[src/rtl/channel_uploader_if.sv]
// Channel-side read port and transmitter byte stream of the channel uploader.
interface channel_uploader_if;
  localparam int unsigned WORD_W  = 32;
  localparam int unsigned BYTE_W  = 8;
  localparam int unsigned COUNT_W = 16;

  logic               enable;
  logic               available;
  logic               o_read;
  logic [WORD_W-1:0]  i_data;
  logic [BYTE_W-1:0]  tx_data;
  logic               tx_valid;
  logic               tx_ready;
  logic               busy;
  logic [COUNT_W-1:0] word_count;

  modport master (
    input  enable, available, i_data, tx_ready,
    output o_read, tx_data, tx_valid, busy, word_count
  );

  modport slave (
    output enable, available, i_data, tx_ready,
    input  o_read, tx_data, tx_valid, busy, word_count
  );
endinterface

[src/rtl/channel_uploader.sv]
// Channel uploader: pops 32-bit words from a capture channel FIFO with an
// edge-triggered read strobe and streams them out as bytes on valid/ready.
// Optional macro CHANNEL_UPLOADER_SYNC_HEADER_EN prefixes every word with 0xA5.
module channel_uploader #(
  parameter int unsigned READ_LATENCY = 2,
  parameter int unsigned LSB_FIRST    = 1
) (
  input  logic               i_clk,
  input  logic               _mrst,
  channel_uploader_if.master bus
);

  localparam int unsigned CNT_W   = 4;
  localparam int unsigned IDX_W   = 3;
  localparam int unsigned WORD_W  = 32;
  localparam int unsigned BYTE_W  = 8;
  localparam int unsigned COUNT_W = 16;
`ifdef CHANNEL_UPLOADER_SYNC_HEADER_EN
  localparam int unsigned NUM_BYTES = 5;
  localparam logic [BYTE_W-1:0] SYNC_BYTE = 8'hA5;
`else
  localparam int unsigned NUM_BYTES = 4;
`endif
  localparam logic [IDX_W-1:0] LAST_IDX = IDX_W'(NUM_BYTES - 1);

  typedef enum logic [2:0] {
    IDLE = 3'd0,
    REQ  = 3'd1,
    WAIT = 3'd2,
    SEND = 3'd3,
    GAP  = 3'd4
  } state_t;

  state_t             state_q, state_d;
  logic [CNT_W-1:0]   cnt_q, cnt_d;
  logic [IDX_W-1:0]   idx_q, idx_d;
  logic [WORD_W-1:0]  shreg_q, shreg_d;
  logic [WORD_W-1:0]  shifted;
  logic [BYTE_W-1:0]  tx_data_q, tx_data_d;
  logic [COUNT_W-1:0] wc_q, wc_d;
  logic               o_read_q, o_read_d;
  logic               tx_valid_q, tx_valid_d;
  logic               busy_q, busy_d;

  // Byte at the transmit end of the shift register.
  function automatic logic [BYTE_W-1:0] head(input logic [WORD_W-1:0] w);
    return (LSB_FIRST != 0) ? w[7:0] : w[31:24];
  endfunction

  // Shift the next byte into the transmit position.
  function automatic logic [WORD_W-1:0] shift(input logic [WORD_W-1:0] w);
    return (LSB_FIRST != 0) ? {8'h00, w[31:8]} : {w[23:0], 8'h00};
  endfunction

  // Next-state and next-output logic.
  always_comb begin
    state_d   = state_q;
    cnt_d     = cnt_q;
    idx_d     = idx_q;
    shreg_d   = shreg_q;
    tx_data_d = tx_data_q;
    wc_d      = wc_q;
    shifted   = shift(shreg_q);

    case (state_q)
      IDLE: begin
        if (bus.enable && bus.available) begin
          state_d = REQ;
        end
      end
      REQ: begin
        cnt_d   = CNT_W'(READ_LATENCY);
        state_d = WAIT;
      end
      WAIT: begin
        cnt_d = cnt_q - CNT_W'(1);
        // Last wait cycle: the FIFO word is valid on i_data now.
        if (cnt_q <= CNT_W'(1)) begin
          shreg_d = bus.i_data;
          idx_d   = '0;
`ifdef CHANNEL_UPLOADER_SYNC_HEADER_EN
          tx_data_d = SYNC_BYTE;
`else
          tx_data_d = head(bus.i_data);
`endif
          state_d = SEND;
        end
      end
      SEND: begin
        if (bus.tx_ready) begin
          if (idx_q == LAST_IDX) begin
            idx_d   = '0;
            wc_d    = wc_q + COUNT_W'(1);
            state_d = GAP;
          end else begin
            idx_d = idx_q + IDX_W'(1);
`ifdef CHANNEL_UPLOADER_SYNC_HEADER_EN
            // After the header the first data byte is already in place.
            if (idx_q == '0) begin
              tx_data_d = head(shreg_q);
            end else begin
              shreg_d   = shifted;
              tx_data_d = head(shifted);
            end
`else
            shreg_d   = shifted;
            tx_data_d = head(shifted);
`endif
          end
        end
      end
      GAP: begin
        state_d = IDLE;
      end
      default: begin
        state_d = IDLE;
      end
    endcase

    o_read_d   = (state_d == REQ);
    tx_valid_d = (state_d == SEND);
    busy_d     = (state_d != IDLE);
  end

  // State and registered outputs; synchronous reset drops any word in flight.
  always_ff @(posedge i_clk) begin
    if (!_mrst) begin
      state_q    <= IDLE;
      cnt_q      <= '0;
      idx_q      <= '0;
      shreg_q    <= '0;
      tx_data_q  <= '0;
      wc_q       <= '0;
      o_read_q   <= 1'b0;
      tx_valid_q <= 1'b0;
      busy_q     <= 1'b0;
    end else begin
      state_q    <= state_d;
      cnt_q      <= cnt_d;
      idx_q      <= idx_d;
      shreg_q    <= shreg_d;
      tx_data_q  <= tx_data_d;
      wc_q       <= wc_d;
      o_read_q   <= o_read_d;
      tx_valid_q <= tx_valid_d;
      busy_q     <= busy_d;
    end
  end

  assign bus.o_read     = o_read_q;
  assign bus.tx_data    = tx_data_q;
  assign bus.tx_valid   = tx_valid_q;
  assign bus.busy       = busy_q;
  assign bus.word_count = wc_q;

endmodule

[src/flat_wrapper.sv]
// flat-port wrapper written by rule: the top's interface ports become plain ports
module channel_uploader_flat 
#(
  parameter int unsigned READ_LATENCY = 2,
  parameter int unsigned LSB_FIRST    = 1
)
  (i_clk, _mrst, bus_enable, bus_available, bus_i_data, bus_tx_ready, bus_o_read, bus_tx_data, bus_tx_valid, bus_busy, bus_word_count);
  channel_uploader_if bus_i ();
  input  logic i_clk;
  input  logic _mrst;
  input wire logic [$bits(bus_i.enable)-1:0] bus_enable;
  input wire logic [$bits(bus_i.available)-1:0] bus_available;
  input wire logic [$bits(bus_i.i_data)-1:0] bus_i_data;
  input wire logic [$bits(bus_i.tx_ready)-1:0] bus_tx_ready;
  output wire logic [$bits(bus_i.o_read)-1:0] bus_o_read;
  output wire logic [$bits(bus_i.tx_data)-1:0] bus_tx_data;
  output wire logic [$bits(bus_i.tx_valid)-1:0] bus_tx_valid;
  output wire logic [$bits(bus_i.busy)-1:0] bus_busy;
  output wire logic [$bits(bus_i.word_count)-1:0] bus_word_count;
  assign bus_i.enable = bus_enable;
  assign bus_i.available = bus_available;
  assign bus_i.i_data = bus_i_data;
  assign bus_i.tx_ready = bus_tx_ready;
  assign bus_o_read = bus_i.o_read;
  assign bus_tx_data = bus_i.tx_data;
  assign bus_tx_valid = bus_i.tx_valid;
  assign bus_busy = bus_i.busy;
  assign bus_word_count = bus_i.word_count;
  channel_uploader #(.READ_LATENCY(READ_LATENCY), .LSB_FIRST(LSB_FIRST)) u_core (.i_clk(i_clk), ._mrst(_mrst), .bus(bus_i));
endmodule
[config.mk]
export PLATFORM = ihp-sg13g2
export DESIGN_NAME = channel_uploader_flat
export DESIGN_NICKNAME = d
export VERILOG_FILES = /design/src/rtl/channel_uploader_if.sv /design/src/rtl/channel_uploader.sv /design/src/flat_wrapper.sv
export SDC_FILE = /design/constraint.sdc
export NUM_CORES = 1
export LEC_CHECK = 0
export BUFFER_PORTS_ARGS = -buffer_cell sg13g2_buf_2
export CAP_MARGIN = 20
export CORE_ASPECT_RATIO = 0.9
export CORE_MARGIN = 22
export CORE_UTILIZATION = 61
export CTS_CLUSTER_SIZE = 8
export DETAILED_ROUTE_END_ITERATION = 12
export PLACE_DENSITY_LB_ADDON = 0.25
export REMOVE_ABC_BUFFERS = 1
export SLEW_MARGIN = 5
export SYNTH_ARGS = -nofsm -noshare
export SYNTH_HDL_FRONTEND = slang
export SYNTH_SLANG_ARGS = --single-unit
[constraint.sdc]
create_clock -name i_clk -period 2 [get_ports i_clk]
set_clock_uncertainty 0.1 [all_clocks]
set_input_delay 0.1 -clock i_clk [delete_from_list [all_inputs] [get_ports i_clk]]
set_output_delay 0.1 -clock i_clk [all_outputs]
set_load 0.02 [all_outputs]
# Word-level counts from Yosys, hierarchy flattened
# Index checks and enable logic that the tools add are counted.
[op_classes]
add_sub_neg = 3
n_mul = 0
div_mod_pow = 0
magnitude_cmp = 1
eq_ne = 9
shifts = 0
n_mux = 18
bitwise = 0
n_reduce_logical = 8
[op_table]
columns = ["op", "count"]
rows = [
  ["$mux 32", 3],
  ["$pmux 32 s2", 1],
  ["$mux 8", 3],
  ["$mux 3", 7],
  ["$add 16x1->16 const B", 1],
  ["$pmux 8 s2", 1],
  ["$eq 3x2->1 const B", 4],
  ["$pmux 3 s4", 1],
  ["$pmux 4 s2", 1],
  ["$eq 3x1->1 const B", 2],
  ["$pmux 3 s2", 1],
  ["$reduce_and 3->1", 2],
  ["$le 4x1->1 const B", 1],
  ["$ne 2x2->1 const B", 2],
  ["$reduce_and 4->1", 1],
  ["$reduce_bool 2->1", 2],
  ["$sub 4x1->4 const B", 1],
  ["$add 3x1->3 const B", 1],
  ["$logic_not 3->1", 1],
  ["$reduce_bool 3->1", 1],
  ["$ne 2x1->1 const B", 1],
  ["$logic_and 1x1->1", 1],
]
[totals]
register_bits = 69
latchBits = 0
mem_bits_rw = 0
romBits = 0
wordCells = 48
n_memories = 0

# Logic depth before layout (Yosys ltp)
# Gate-level depths: netlist (run 1).
[logic_depth]
depth_word = 5
depth_mapped = 7
mapped_depth_nobuf = 4

# Least setup slack after synthesis (run 1)
# Ideal clock, no wire load.
[synth_timing]
path_kind = "register to register"
start = "reg u_core.wc_q[6], in the netlist u_core.bus.word_count[6]"
end = "reg u_core.wc_q[13], in the netlist u_core.bus.word_count[13]"
setup_ns = 0.122
arrival_ns = 1.025
slack_ns = 0.753
stages_incl_launch_ff = 5
n_path_buf = 0
synth_period_minus_slack_ns = 1.247
path_cell_list = "dfrbpq_1 and4_1 nand3_1 nor4_2 mux2_1"
[synth_between]
elab_chain_len = 1
[synth_lines]
columns = ["element", "line_no", "source"]
rows = [
  ["start, declared", "channel_uploader.sv:40", "logic [COUNT_W-1:0] wc_q, wc_d;"],
  ["start signal, assigned", "channel_uploader.sv:143", "wc_q <= wc_d;"],
  ["$add 16x1->16", "channel_uploader.sv:93", "wc_d = wc_q + COUNT_W'(1);"],
]
# Every way passes these cells.
# A chain may end at the register's enable or synchronous reset.

# Worst setup path in the final report (run 1)
[layout_timing]
start = "reg u_core.state_q[1]"
end = "reg u_core.shreg_q[30]"
[layout_between]
elab_chain_len = 3
word_cells_on_any_way = 8
cone_classes = "eq/ne: 5; mux: 1; reduce/logical: 2"
[layout_lines]
columns = ["element", "line_no", "source"]
rows = [
  ["start, declared", "channel_uploader.sv:34", "state_t state_q, state_d;"],
  ["start signal, assigned", "channel_uploader.sv:138", "state_q <= state_d;"],
  ["$eq 3x2->1", "channel_uploader.sv:65", "case (state_q)"],
  ["$ne 2x2->1 (no line) (tied with other cells)", "--", ""],
  ["$reduce_and 4->1 (no line)", "--", ""],
  ["end signal, assigned", "channel_uploader.sv:141", "shreg_q <= shreg_d;"],
  ["end, declared", "channel_uploader.sv:37", "logic [WORD_W-1:0] shreg_q, shreg_d;"],
]
# Parallel ways exist; a longest one is shown, timed or not.

==> results of run 1 <==
area by class of cell:
class | instances | area (um^2)
sequential | 61 | 2988
multi-input combinational | 249 | 2680
fill | 356 | 1548
timing repair buffer | 133 | 1408
tie | 61 | 442.7
clock buffer | 17 | 391.9
inverter | 11 | 61.69
clock inverter | 3 | 16.33
power breakdown:
group	total (mW)	switching, mW	internal, mW
Combinational	0.327	0.168	0.159
Sequential	1.80	0.0343	1.76
Clock	0.947	0.342	0.605
state kept, by name, indices dropped and copies added (netlist names):
name / count
u_core.bus.word_count: 16
u_core.shreg_q: 25
u_core.idx_q: 3
u_core.bus.o_read: 1
u_core.bus.tx_valid: 1
u_core.bus.busy: 1
u_core.state_q: 3
u_core.bus.tx_data: 7
u_core.cnt_q: 4
through the flow:
| step | setup slack (ns) | total power, mW | instance area, um^2 |
|---|---|---|---|
| 6_report | 0.3468 | 3.074 | 7989 |
| 5_1_grt | 0.2517 | 3.181 | 7989 |
| 4_1_cts | 0.4387 | 3.077 | 7989 |
| 3_3_place_gp | 0.5113 | 2.078 | 6993 |
| 2_1_floorplan | -0.1591 | 1.984 | 6173 |
| 3_5_place_dp | 0.4634 | 2.087 | 6993 |
logic make-up after synthesis:
group | after synthesis
and+or+nand+nor | 153
DFF | 61
AOI/OAI and AO/OA | 59
buffers and inverters | 50
muxes | 35
xor gates and xnor gates | 2
other | 1
tightest hold or removal path, stage by stage:
cell	delay, ns
buf_2	0.08
inv_2	0.08
nor3_1	0.08
and2_1	0.08
per-layer routing:
layer | wire, um | global-route usage | vias to the layer above
Metal5 | 0 | 0 | -
Metal4 | 825 | 0.008146 | 0
Metal3 | 5064 | 0.1219 | 112
Metal2 | 6877 | 0.2360 | 1365
Metal1 | - | - | 1601
final timing paths:
kind	end	cells past startpoint	start	slack (ns)
worst max-delay path	u_core.shreg_q[30]$_SDFFE_PN0P_	5	u_core.state_q[1]$_SDFF_PN0_	0.35
worst min-delay path	u_core.state_q[2]$_SDFF_PN0_	4	bus_tx_ready	0.04
worst max register to register	u_core.shreg_q[30]$_SDFFE_PN0P_	5	u_core.state_q[1]$_SDFF_PN0_	0.35
worst min register to register	u_core.shreg_q[31]$_SDFFE_PN0P_	2	u_core.shreg_q[31]$_SDFFE_PN0P_	0.20
cell usage in the layout (no fill, tap or decap), types with 12 or more instances in the layout:
| cell type | synthesis | routed |
|---|---|---|
| inv_1 | 10 | 13 |
| nand2_1 | 15 | 15 |
| mux2_1 | 35 | 35 |
| buf_1 | 25 | 33 |
| buf_2 | 7 | 64 |
| dfrbpq_1 | 61 | 61 |
| nor2_1 | 21 | 21 |
| a21oi_1 | 46 | 46 |
| and2_1 | 12 | 12 |
| buf_8 | 2 | 16 |
| nor3_1 | 56 | 56 |
| dlygate4sd3_1 | 0 | 36 |
| tiehi | 1 | 61 |
| nand3_1 | 13 | 13 |
==> impl_metrics.toml, run 1 <==
[status]
status = "finished, violations left"
violations = "fanout limit"

[power_and_ir_drop]
p_per_area_mw_per_mm2 = 384.7
p_leak_nw = 156.0
ir_worst_vdd_mv = 3.563

[critical_path]
endpoint_kind = "flop"
path_cells = "nor2b_2, nand4_1, buf_1, nand3_1, a21oi_1"
crit_slowest_cell = "nand4_1"
critPathLaunchType = "flop"
slowest_delay_ns = 0.49
cp.arrival_ns = 1.75
path_class = "flop to flop"
required_ns = 2.10
critical-path-top-delay-family = "simple AND/OR/NAND/NOR gates"
path_buf_inv = 1
path_max_fanout = 8

[floorplanning]
tap_cells = 0
start_util = 0.6398
die_h_um = 138.9
num_rows = 24
core_mm2 = 0.009536
die_w_um = 149.4
die-area_mm2 = 0.02075
top_level_ports = 64

[drt]
vias = 3078
post_drt_wl_per_cell_um = 23.86
drtIter0Drc = 256
drt-vias-per-instance = 5.753
drc = 0
wl_um = 12770
antenna_left = 0
dr.pass1.iters = 4

[hold_path]
hold_class = "input port to flop"

[global_route]
grt_usage = 0.08811
grt_pass1_vias = 3143
grt_max_degree = 17
antenna_found_initial = 0
grt_pass1_wl_um = 20510
grt_overflow_total = 0

[synthesis]
ys_ff_latch = 61
ys_types = 31
synth_simple_gate_area_frac = 0.2415
ys_seq_area_frac = 0.4897
synth_area_per_cell_um2 = 16.90
yosysMostFrequentCell = "dfrbpq_1"
synth_commonest_cells = "dfrbpq_1 (61), nor3_1 (56), a21oi_1 (46), mux2_1 (35), buf_1 (25)"
yosys.area.top_type = "dfrbpq_1"
synth_comb_area_leader = "simple AND/OR/NAND/NOR gates"
synth_area_leaders = "dfrbpq_1 (49%), mux2_1 (10%), nor3_1 (8.3%)"
netlist.area_leader.share = 0.4897
synthCells = 361
synth_mux_area_frac = 0.1041
yosysWarningCount = 1
synth_top_flop_cell = "dfrbpq_1"
syn_area_mm2 = 0.006102
synth-xor-area-share = 0.004758
synth-compound-area-share = 0.08890

[placed_design]
dp_cells = 479
dp_hpwl_um = 8741
port_buffers = 63
gp_congestion = 0.4919

[finish]
n_antenna_cell = 0
syn2layout_area_growth_pct = 30.92
layout-drive-gt1-share = 0.1701
nets = 571
postLayoutCoreUtil = 0.8377
fin_cells = 535

[sta]
max-slew-margin-rel = 0.7956
timing.final.crit_share = 0.8266
setup_viol = 0
setup_tns_ns = 0
drv_fanout = 1
achievable-frequency_mhz = 604.9
fin_crit_ns = 1.653
rsz0062_at_grt = "no"
slew_viol_final = 0
hold_ws_ns = 0.03629
worst_pin_slew_ns = 0.5124
hold_viol_final = 0

[cts]
cts_buffer_depth = 2
clock_sinks = 61
holdBufCountCts = 36
cts_inserted_buffers = 17
cts_tree = "built"
post-cts-setup-buffer-count = 0
clock-root-buffer = "buf_4"
clk_pin_slew_ns = 0.03
clock_latency_ns = 0.33
cts.repair.resized = 0
cts_max_level = 4

[run]
maxCapViolations = 0
(Power assumes the default switching activity.)
==> inputs of run 2 (changes only) <==
--- a/config.mk
+++ b/config.mk
@@ -5,11 +5,12 @@
 export SDC_FILE = /design/constraint.sdc
 export NUM_CORES = 1
 export LEC_CHECK = 0
+export ABC_AREA = 1
 export BUFFER_PORTS_ARGS = -buffer_cell sg13g2_buf_2
 export CAP_MARGIN = 20
 export CORE_ASPECT_RATIO = 0.9
 export CORE_MARGIN = 22
-export CORE_UTILIZATION = 61
+export CORE_UTILIZATION = 50
 export CTS_CLUSTER_SIZE = 8
 export DETAILED_ROUTE_END_ITERATION = 12
 export PLACE_DENSITY_LB_ADDON = 0.25
==> constraint.sdc (replaced) <==
create_clock -name i_clk -period 1.4 [get_ports i_clk]
set_clock_uncertainty 0.1 [all_clocks]
set_input_delay 0.07 -clock i_clk [delete_from_list [all_inputs] [get_ports i_clk]]
set_output_delay 0.07 -clock i_clk [all_outputs]
set_load 0.02 [all_outputs]
==> run 2 against run 1 <==
The run ends with fanout limit, setup timing unresolved. Setup slack worse by 0.35 ns. Utilization fell by 10 points. Clock power grew 43%. Via count down 10%. Wire length down 13%. Fmax is 17% higher. Die area up 4.0%. Power is 48% higher. Largest cell class unchanged.
==> impl_metrics.toml, run 2 <==
[status]
status = "finished, violations left"
violations = "fanout limit, setup timing"

[finish]
nets = 569
final_cell_mix = "buf_2 (72), tiehi (61), a21oi_1 (58)"
final_common_cell = "buf_2"
n_antenna_cell = 0
fillCellCount = 476
largest_reg_flops = 25
syn2layout_area_growth_pct = 42.18
regMostFlops = "u_core.shreg_q"
fin_area_mm2 = 0.007523
layout-drive-gt1-share = 0.2064

[floorplanning]
start_util = 0.5184
die-area_mm2 = 0.02158
die_w_um = 152.4
tap_cells = 0
core_mm2 = 0.01021
top_level_ports = 64
die_h_um = 141.6
num_rows = 25

[synthesis]
ys_ff_latch = 61
synth_commonest_cells = "dfrbpq_1 (61), a21oi_1 (58), nor2_1 (36), nor2b_1 (30), o21ai_1 (29)"
synthCells = 331
synth_top_flop_cell = "dfrbpq_1"
netlist.area_leader.share = 0.5648
synth_area_per_cell_um2 = 15.98
yosysMostFrequentCell = "dfrbpq_1"
synth_area_leaders = "dfrbpq_1 (56%), a21oi_1 (9.9%), nor2b_1 (5.1%)"
yosysWarningCount = 1
yosys.area.top_type = "dfrbpq_1"
ys_seq_area_frac = 0.5648
syn_area_mm2 = 0.005291
ys_types = 22

[cts]
cts_buffer_depth = 2
cts_max_level = 4
clk_pin_slew_ns = 0.03
clock-root-buffer = "buf_4"
clock_sinks = 61
cts_tree = "built"
cts_inserted_buffers = 17
clock_latency_ns = 0.33

[global_route]
grt_max_degree = 17
grt_overflow_total = 0
grt_usage = 0.07164
antenna_found_initial = 0
grt_pass1_wl_um = 17310
grt_pass1_vias = 2828

[placed_design]
pre_cts_ws_ns = 0.01470
dp_hpwl_um = 7843
place_area_mm2 = 0.006403
port_buffers = 63
gp_congestion = 0.5184

[power_and_ir_drop]
p_leak_nw = 217.2
ir_worst_vdd_mv = 5.787
p_per_area_mw_per_mm2 = 605.5

[sta]
fin_crit_ns = 1.408
timing.final.crit_share = 1.006
worst_pin_slew_ns = 0.1878
max-slew-margin-rel = 0.9251
achievable-frequency_mhz = 710.2
hold_viol_final = 0
setup_viol = 1
slew_viol_final = 0
drv_fanout = 1
rsz0062_at_grt = "yes"
setup_ws_ns = -0.008095

[drt]
vias = 2768
drtIter0Drc = 172
dr.pass1.iters = 4
wl_um = 11080
drt-vias-per-instance = 5.193
drc = 0
antenna_left = 0
post_drt_wl_per_cell_um = 20.78

[critical_path]
path_class = "flop to flop"
crit_path_start = "u_core.idx_q[0]$_SDFFE_PN0P_"
regToRegStartpoint = "u_core.idx_q[0]$_SDFFE_PN0P_"
required_ns = 1.50
cp.arrival_ns = 1.51
critPathLaunchType = "flop"
path_max_fanout = 4
endpoint_kind = "flop"

[hold_path]
min-delay-start = "bus_available"
hold_class = "input port to flop"

[run]
maxCapViolations = 0
-- run 2: cell type report --
class                      instances  area, um^2  area share
sequential                        61        2996      0.3982
multi-input combinational        218        1976      0.2627
timing repair buffer             148        1564      0.2079
tie                               61       442.7     0.05885
clock buffer                      17       391.9     0.05210
inverter                          25       136.1     0.01809
clock inverter                     3       16.33    0.002171
-- run 2: what timing repair did --
item | in CTS | in global routing
endpoints found under the setup margin | 0 | 33
hold buffers | 36 | 0
endpoints found under the hold margin | 42 | 0
gates resized for setup | 0 | 14
setup buffers | 0 | 11
-- run 2: cell families (layout without fill, tap and decap cells) --
group,Yosys count,after routing,share of synthesized area
other,1,61,0.001372
flip-flops,61,61,0.5648
AND/OR/NAND/NOR,123,123,0.2017
AO/OA/AOI/OAI,95,95,0.1659
buffers and inverters,51,193,0.06619
-- run 2: report_power, final --
part	internal, mW	switching [mW]
clock	0.865	0.481
sequential	2.61	0.0655
combinational	0.253	0.283
total	3.73	0.830
-- run 2: metrics by stage --
| stage | hold WS [ns] | utilization | instances | TNS (ns) | power, mW |
|---|---|---|---|---|---|
| after global placement | 0.1486 | 0.6274 | 466 | 0 | 3.133 |
| after global routing | 0.1836 | 0.7371 | 533 | -1.659 | 4.721 |
| after detailed placement | 0.1498 | 0.6274 | 466 | 0 | 3.147 |
| after CTS | 0.1616 | 0.7250 | 522 | 0 | 4.555 |
| final | 0.1906 | 0.7371 | 533 | -0.008095 | 4.555 |
| after floorplan | 0.05586 | - | 365 | -20.98 | 2.932 |
-- run 2: path summary, 6_finish.rpt --
check,endpoint,slack [ns],cells past startpoint
worst max-delay path,u_core.bus.word_count[12]$_SDFFE_PN0P_,-0.008,9
worst max register to register,u_core.bus.word_count[12]$_SDFFE_PN0P_,-0.008,9
worst min register to register,u_core.shreg_q[31]$_SDFFE_PN0P_,0.20,2
worst min-delay path,u_core.bus.o_read$_SDFF_PN0_,0.19,4
-- run 2: worst max-delay path, cell delays in order, from the launching register on --
cell and delay [ns]:
dfrbpq_2 0.19, nand2_2 0.08, nor3_2 0.12, nand2_2 0.09, nor3_2 0.11, nand4_1 0.15, nor3_2 0.18, and2_2 0.16
nor2_2 0.04, nor3_2 0.06
-- run 2: routing by layer --
| layer | GRT usage | wire [um] |
|---|---|---|
| Metal2 | 0.1956 | 6388 |
| Metal5 | 0 | 16 |
| Metal3 | 0.1037 | 4344 |
| Metal4 | 0 | 327 |
==> inputs of run 3 (changes only) <==
--- a/config.mk
+++ b/config.mk
@@ -10,7 +10,7 @@
 export CAP_MARGIN = 20
 export CORE_ASPECT_RATIO = 0.9
 export CORE_MARGIN = 22
-export CORE_UTILIZATION = 50
+export CORE_UTILIZATION = 59
 export CTS_CLUSTER_SIZE = 8
 export DETAILED_ROUTE_END_ITERATION = 12
 export PLACE_DENSITY_LB_ADDON = 0.25
==> constraint.sdc (replaced) <==
create_clock -name i_clk -period 1.8 [get_ports i_clk]
set_clock_uncertainty 0.1 [all_clocks]
set_input_delay 0.09 -clock i_clk [delete_from_list [all_inputs] [get_ports i_clk]]
set_output_delay 0.09 -clock i_clk [all_outputs]
set_load 0.02 [all_outputs]
==> run 3 against run 2 <==
Worst hold slack better by 0.0027 ns. Sequential share of layout area up 0.85 points. The run ends with fanout limit unresolved. Global-route usage up 0.85 points. Cell count down 3.4%. Largest cell class unchanged. Power down 22%. Register-to-register slack better by 0.16 ns.
==> impl_metrics.toml, run 3 (same netlist as run 2, synthesis figures left out) <==
[critical_path]
crit_slowest_cell = "dlygate4sd3_1"
reg2reg_depth = 10
r2r_setup_slack_ns = 0.15
required_ns = 1.91
path_cells = "nand2_2, nor2_2, buf_1, a21oi_1, inv_1, nand2_2, buf_2, a22oi_1, nor2_1, dlygate4sd3_1"
endpoint_kind = "flop"
regToRegStartpoint = "u_core.state_q[0]$_SDFF_PN0_"
cp.arrival_ns = 1.76
worst_path_most_repeated_cell = "nand2_2"
r2r_end = "u_core.shreg_q[29]$_SDFFE_PN0P_"
critPathLaunchType = "flop"
slowest_delay_ns = 0.39
path_class = "flop to flop"
path_max_fanout = 8

[hold_path]
whs_path_depth = 2
whs_endpoint = "u_core.idx_q[1]$_SDFFE_PN0P_"
min-delay-start = "u_core.idx_q[1]$_SDFFE_PN0P_"
hold_class = "flop to flop"

[floorplanning]
die_h_um = 133.8
core_mm2 = 0.008638
top_level_ports = 64
tap_cells = 0
die_w_um = 143.8
start_util = 0.6125
die-area_mm2 = 0.01925
num_rows = 23

[power_and_ir_drop]
ir_worst_vdd_mv = 5.005
power_switching_mw = 0.6473
p_per_area_mw_per_mm2 = 481.0
intPower_mw = 2.887
p_seq_frac = 0.588
clkPwrFrac = 0.297
power_mw = 3.535
combPwrFrac = 0.115
p_leak_nw = 137.1
p_sw_frac = 0.1831

[drt]
wl_um = 10740
drt-vias-per-instance = 5.291
top_layer = "Metal4"
wl_metal2_um = 6023
drtIter0Drc = 207
drc = 0
post_drt_wl_per_cell_um = 20.86
antenna_left = 0
metal3WireLength_um = 4312
vias = 2725
wl_metal4_um = 406
dr.pass1.iters = 4

[placed_design]
place_area_mm2 = 0.006310
gp_congestion = 0.5004
dp_hpwl_um = 7713
port_buffers = 63

[global_route]
grt_pass1_wl_um = 16800
grt_pass1_vias = 2692
grt_usage = 0.08013
grt_overflow_total = 0
antenna_found_initial = 0
grt_max_degree = 17

[sta]
rsz0062_at_grt = "no"
hold_viol_final = 0
slew_viol_final = 0
setup_tns_ns = 0
max-slew-margin-rel = 0.9150
fin_crit_ns = 1.645
drv_fanout = 1
achievable-frequency_mhz = 607.7
setup_viol = 0
worst_pin_slew_ns = 0.2131
timing.final.crit_share = 0.9141

[cts]
clk_pin_slew_ns = 0.03
cts_buffer_depth = 2
cts_max_level = 4
cts_inserted_buffers = 17
cts_tree = "built"
post-cts-setup-buffer-count = 0
clock_latency_ns = 0.33
clock-root-buffer = "buf_4"
clock_sinks = 61

[finish]
fin_area_mm2 = 0.007348
final_common_cell = "buf_2"
nets = 551
syn2layout_area_growth_pct = 38.89
largest_reg_flops = 25
regMostFlops = "u_core.shreg_q"
final_cell_mix = "buf_2 (64), dfrbpq_1 (61), tiehi (61)"
layout-drive-gt1-share = 0.1767
n_antenna_cell = 0
postLayoutCoreUtil = 0.8507

[status]
violations = "fanout limit"
status = "finished, violations left"

[run]
maxCapViolations = 0
-- run 3: worst max-delay path by stage --
stage | from | slack (ns) | to
finish | u_core.state_q[0]$_SDFF_PN0_ | 0.15 | u_core.shreg_q[29]$_SDFFE_PN0P_
global route | u_core.state_q[0]$_SDFF_PN0_ | 0.04 | u_core.shreg_q[29]$_SDFFE_PN0P_
CTS | u_core.state_q[1]$_SDFF_PN0_ | 0.12 | u_core.shreg_q[29]$_SDFFE_PN0P_
detailed placement | u_core.state_q[1]$_SDFF_PN0_ | 0.28 | u_core.shreg_q[20]$_SDFFE_PN0P_
global placement | u_core.state_q[1]$_SDFF_PN0_ | 0.32 | u_core.shreg_q[20]$_SDFFE_PN0P_
floorplan | u_core.state_q[0]$_SDFF_PN0_ | -0.28 | u_core.bus.tx_data[0]$_SDFFE_PN0P_
-- run 3: power by group through the flow --
stage                     Sequential [mW]  Combinational [mW]  Clock, mW
after floorplan                      2.10               0.179          0
after global placement               2.09               0.331          0
after detailed placement             2.09               0.342          0
after CTS                            2.08               0.401       1.06
after global routing                 2.09               0.450       1.12
final                                2.08               0.408       1.05
-- run 3: timing repair --
item,CTS,global route
hold endpoints to repair,36,0
setup endpoints to repair,0,2
hold buffers,38,0
resized for setup,0,2
-- run 3: final cells by class --
class / count / area [um^2]
Timing Repair Buffer: 130 / 1421
Fill cell: 317 / 1290
Inverter: 25 / 136.1
Clock inverter: 3 / 16.33
Tie cell: 61 / 442.7
Clock buffer: 17 / 391.9
Multi-Input combinational cell: 218 / 1952
Sequential cell: 61 / 2988
-- run 3: routing by layer --
metal / up-vias / GRT usage
Metal5: - / 0
Metal4: 0 / 0.001948
Metal3: 79 / 0.1153
Metal2: 1183 / 0.2151
Metal1: 1463 / -
-- run 3: metrics by stage --
stage	cells	setup WS, ns	hold slack [ns]
floorplan	365	-0.2797	0.07586
global placement	457	0.3206	0.1655
detailed placement	457	0.2786	0.1679
CTS	515	0.1248	0.1935
global route	515	0.04428	0.1802
finish	515	0.1545	0.1933
-- run 3: worst max-delay path: cells and delay by family (launching register included) --
| kind | cells | cell delay [ns] |
|---|---|---|
| buffers and inverters | 4 | 0.75 |
| flip-flops | 1 | 0.21 |
| AND/OR/NAND/NOR | 4 | 0.26 |
| AO/OA/AOI/OAI | 2 | 0.21 |
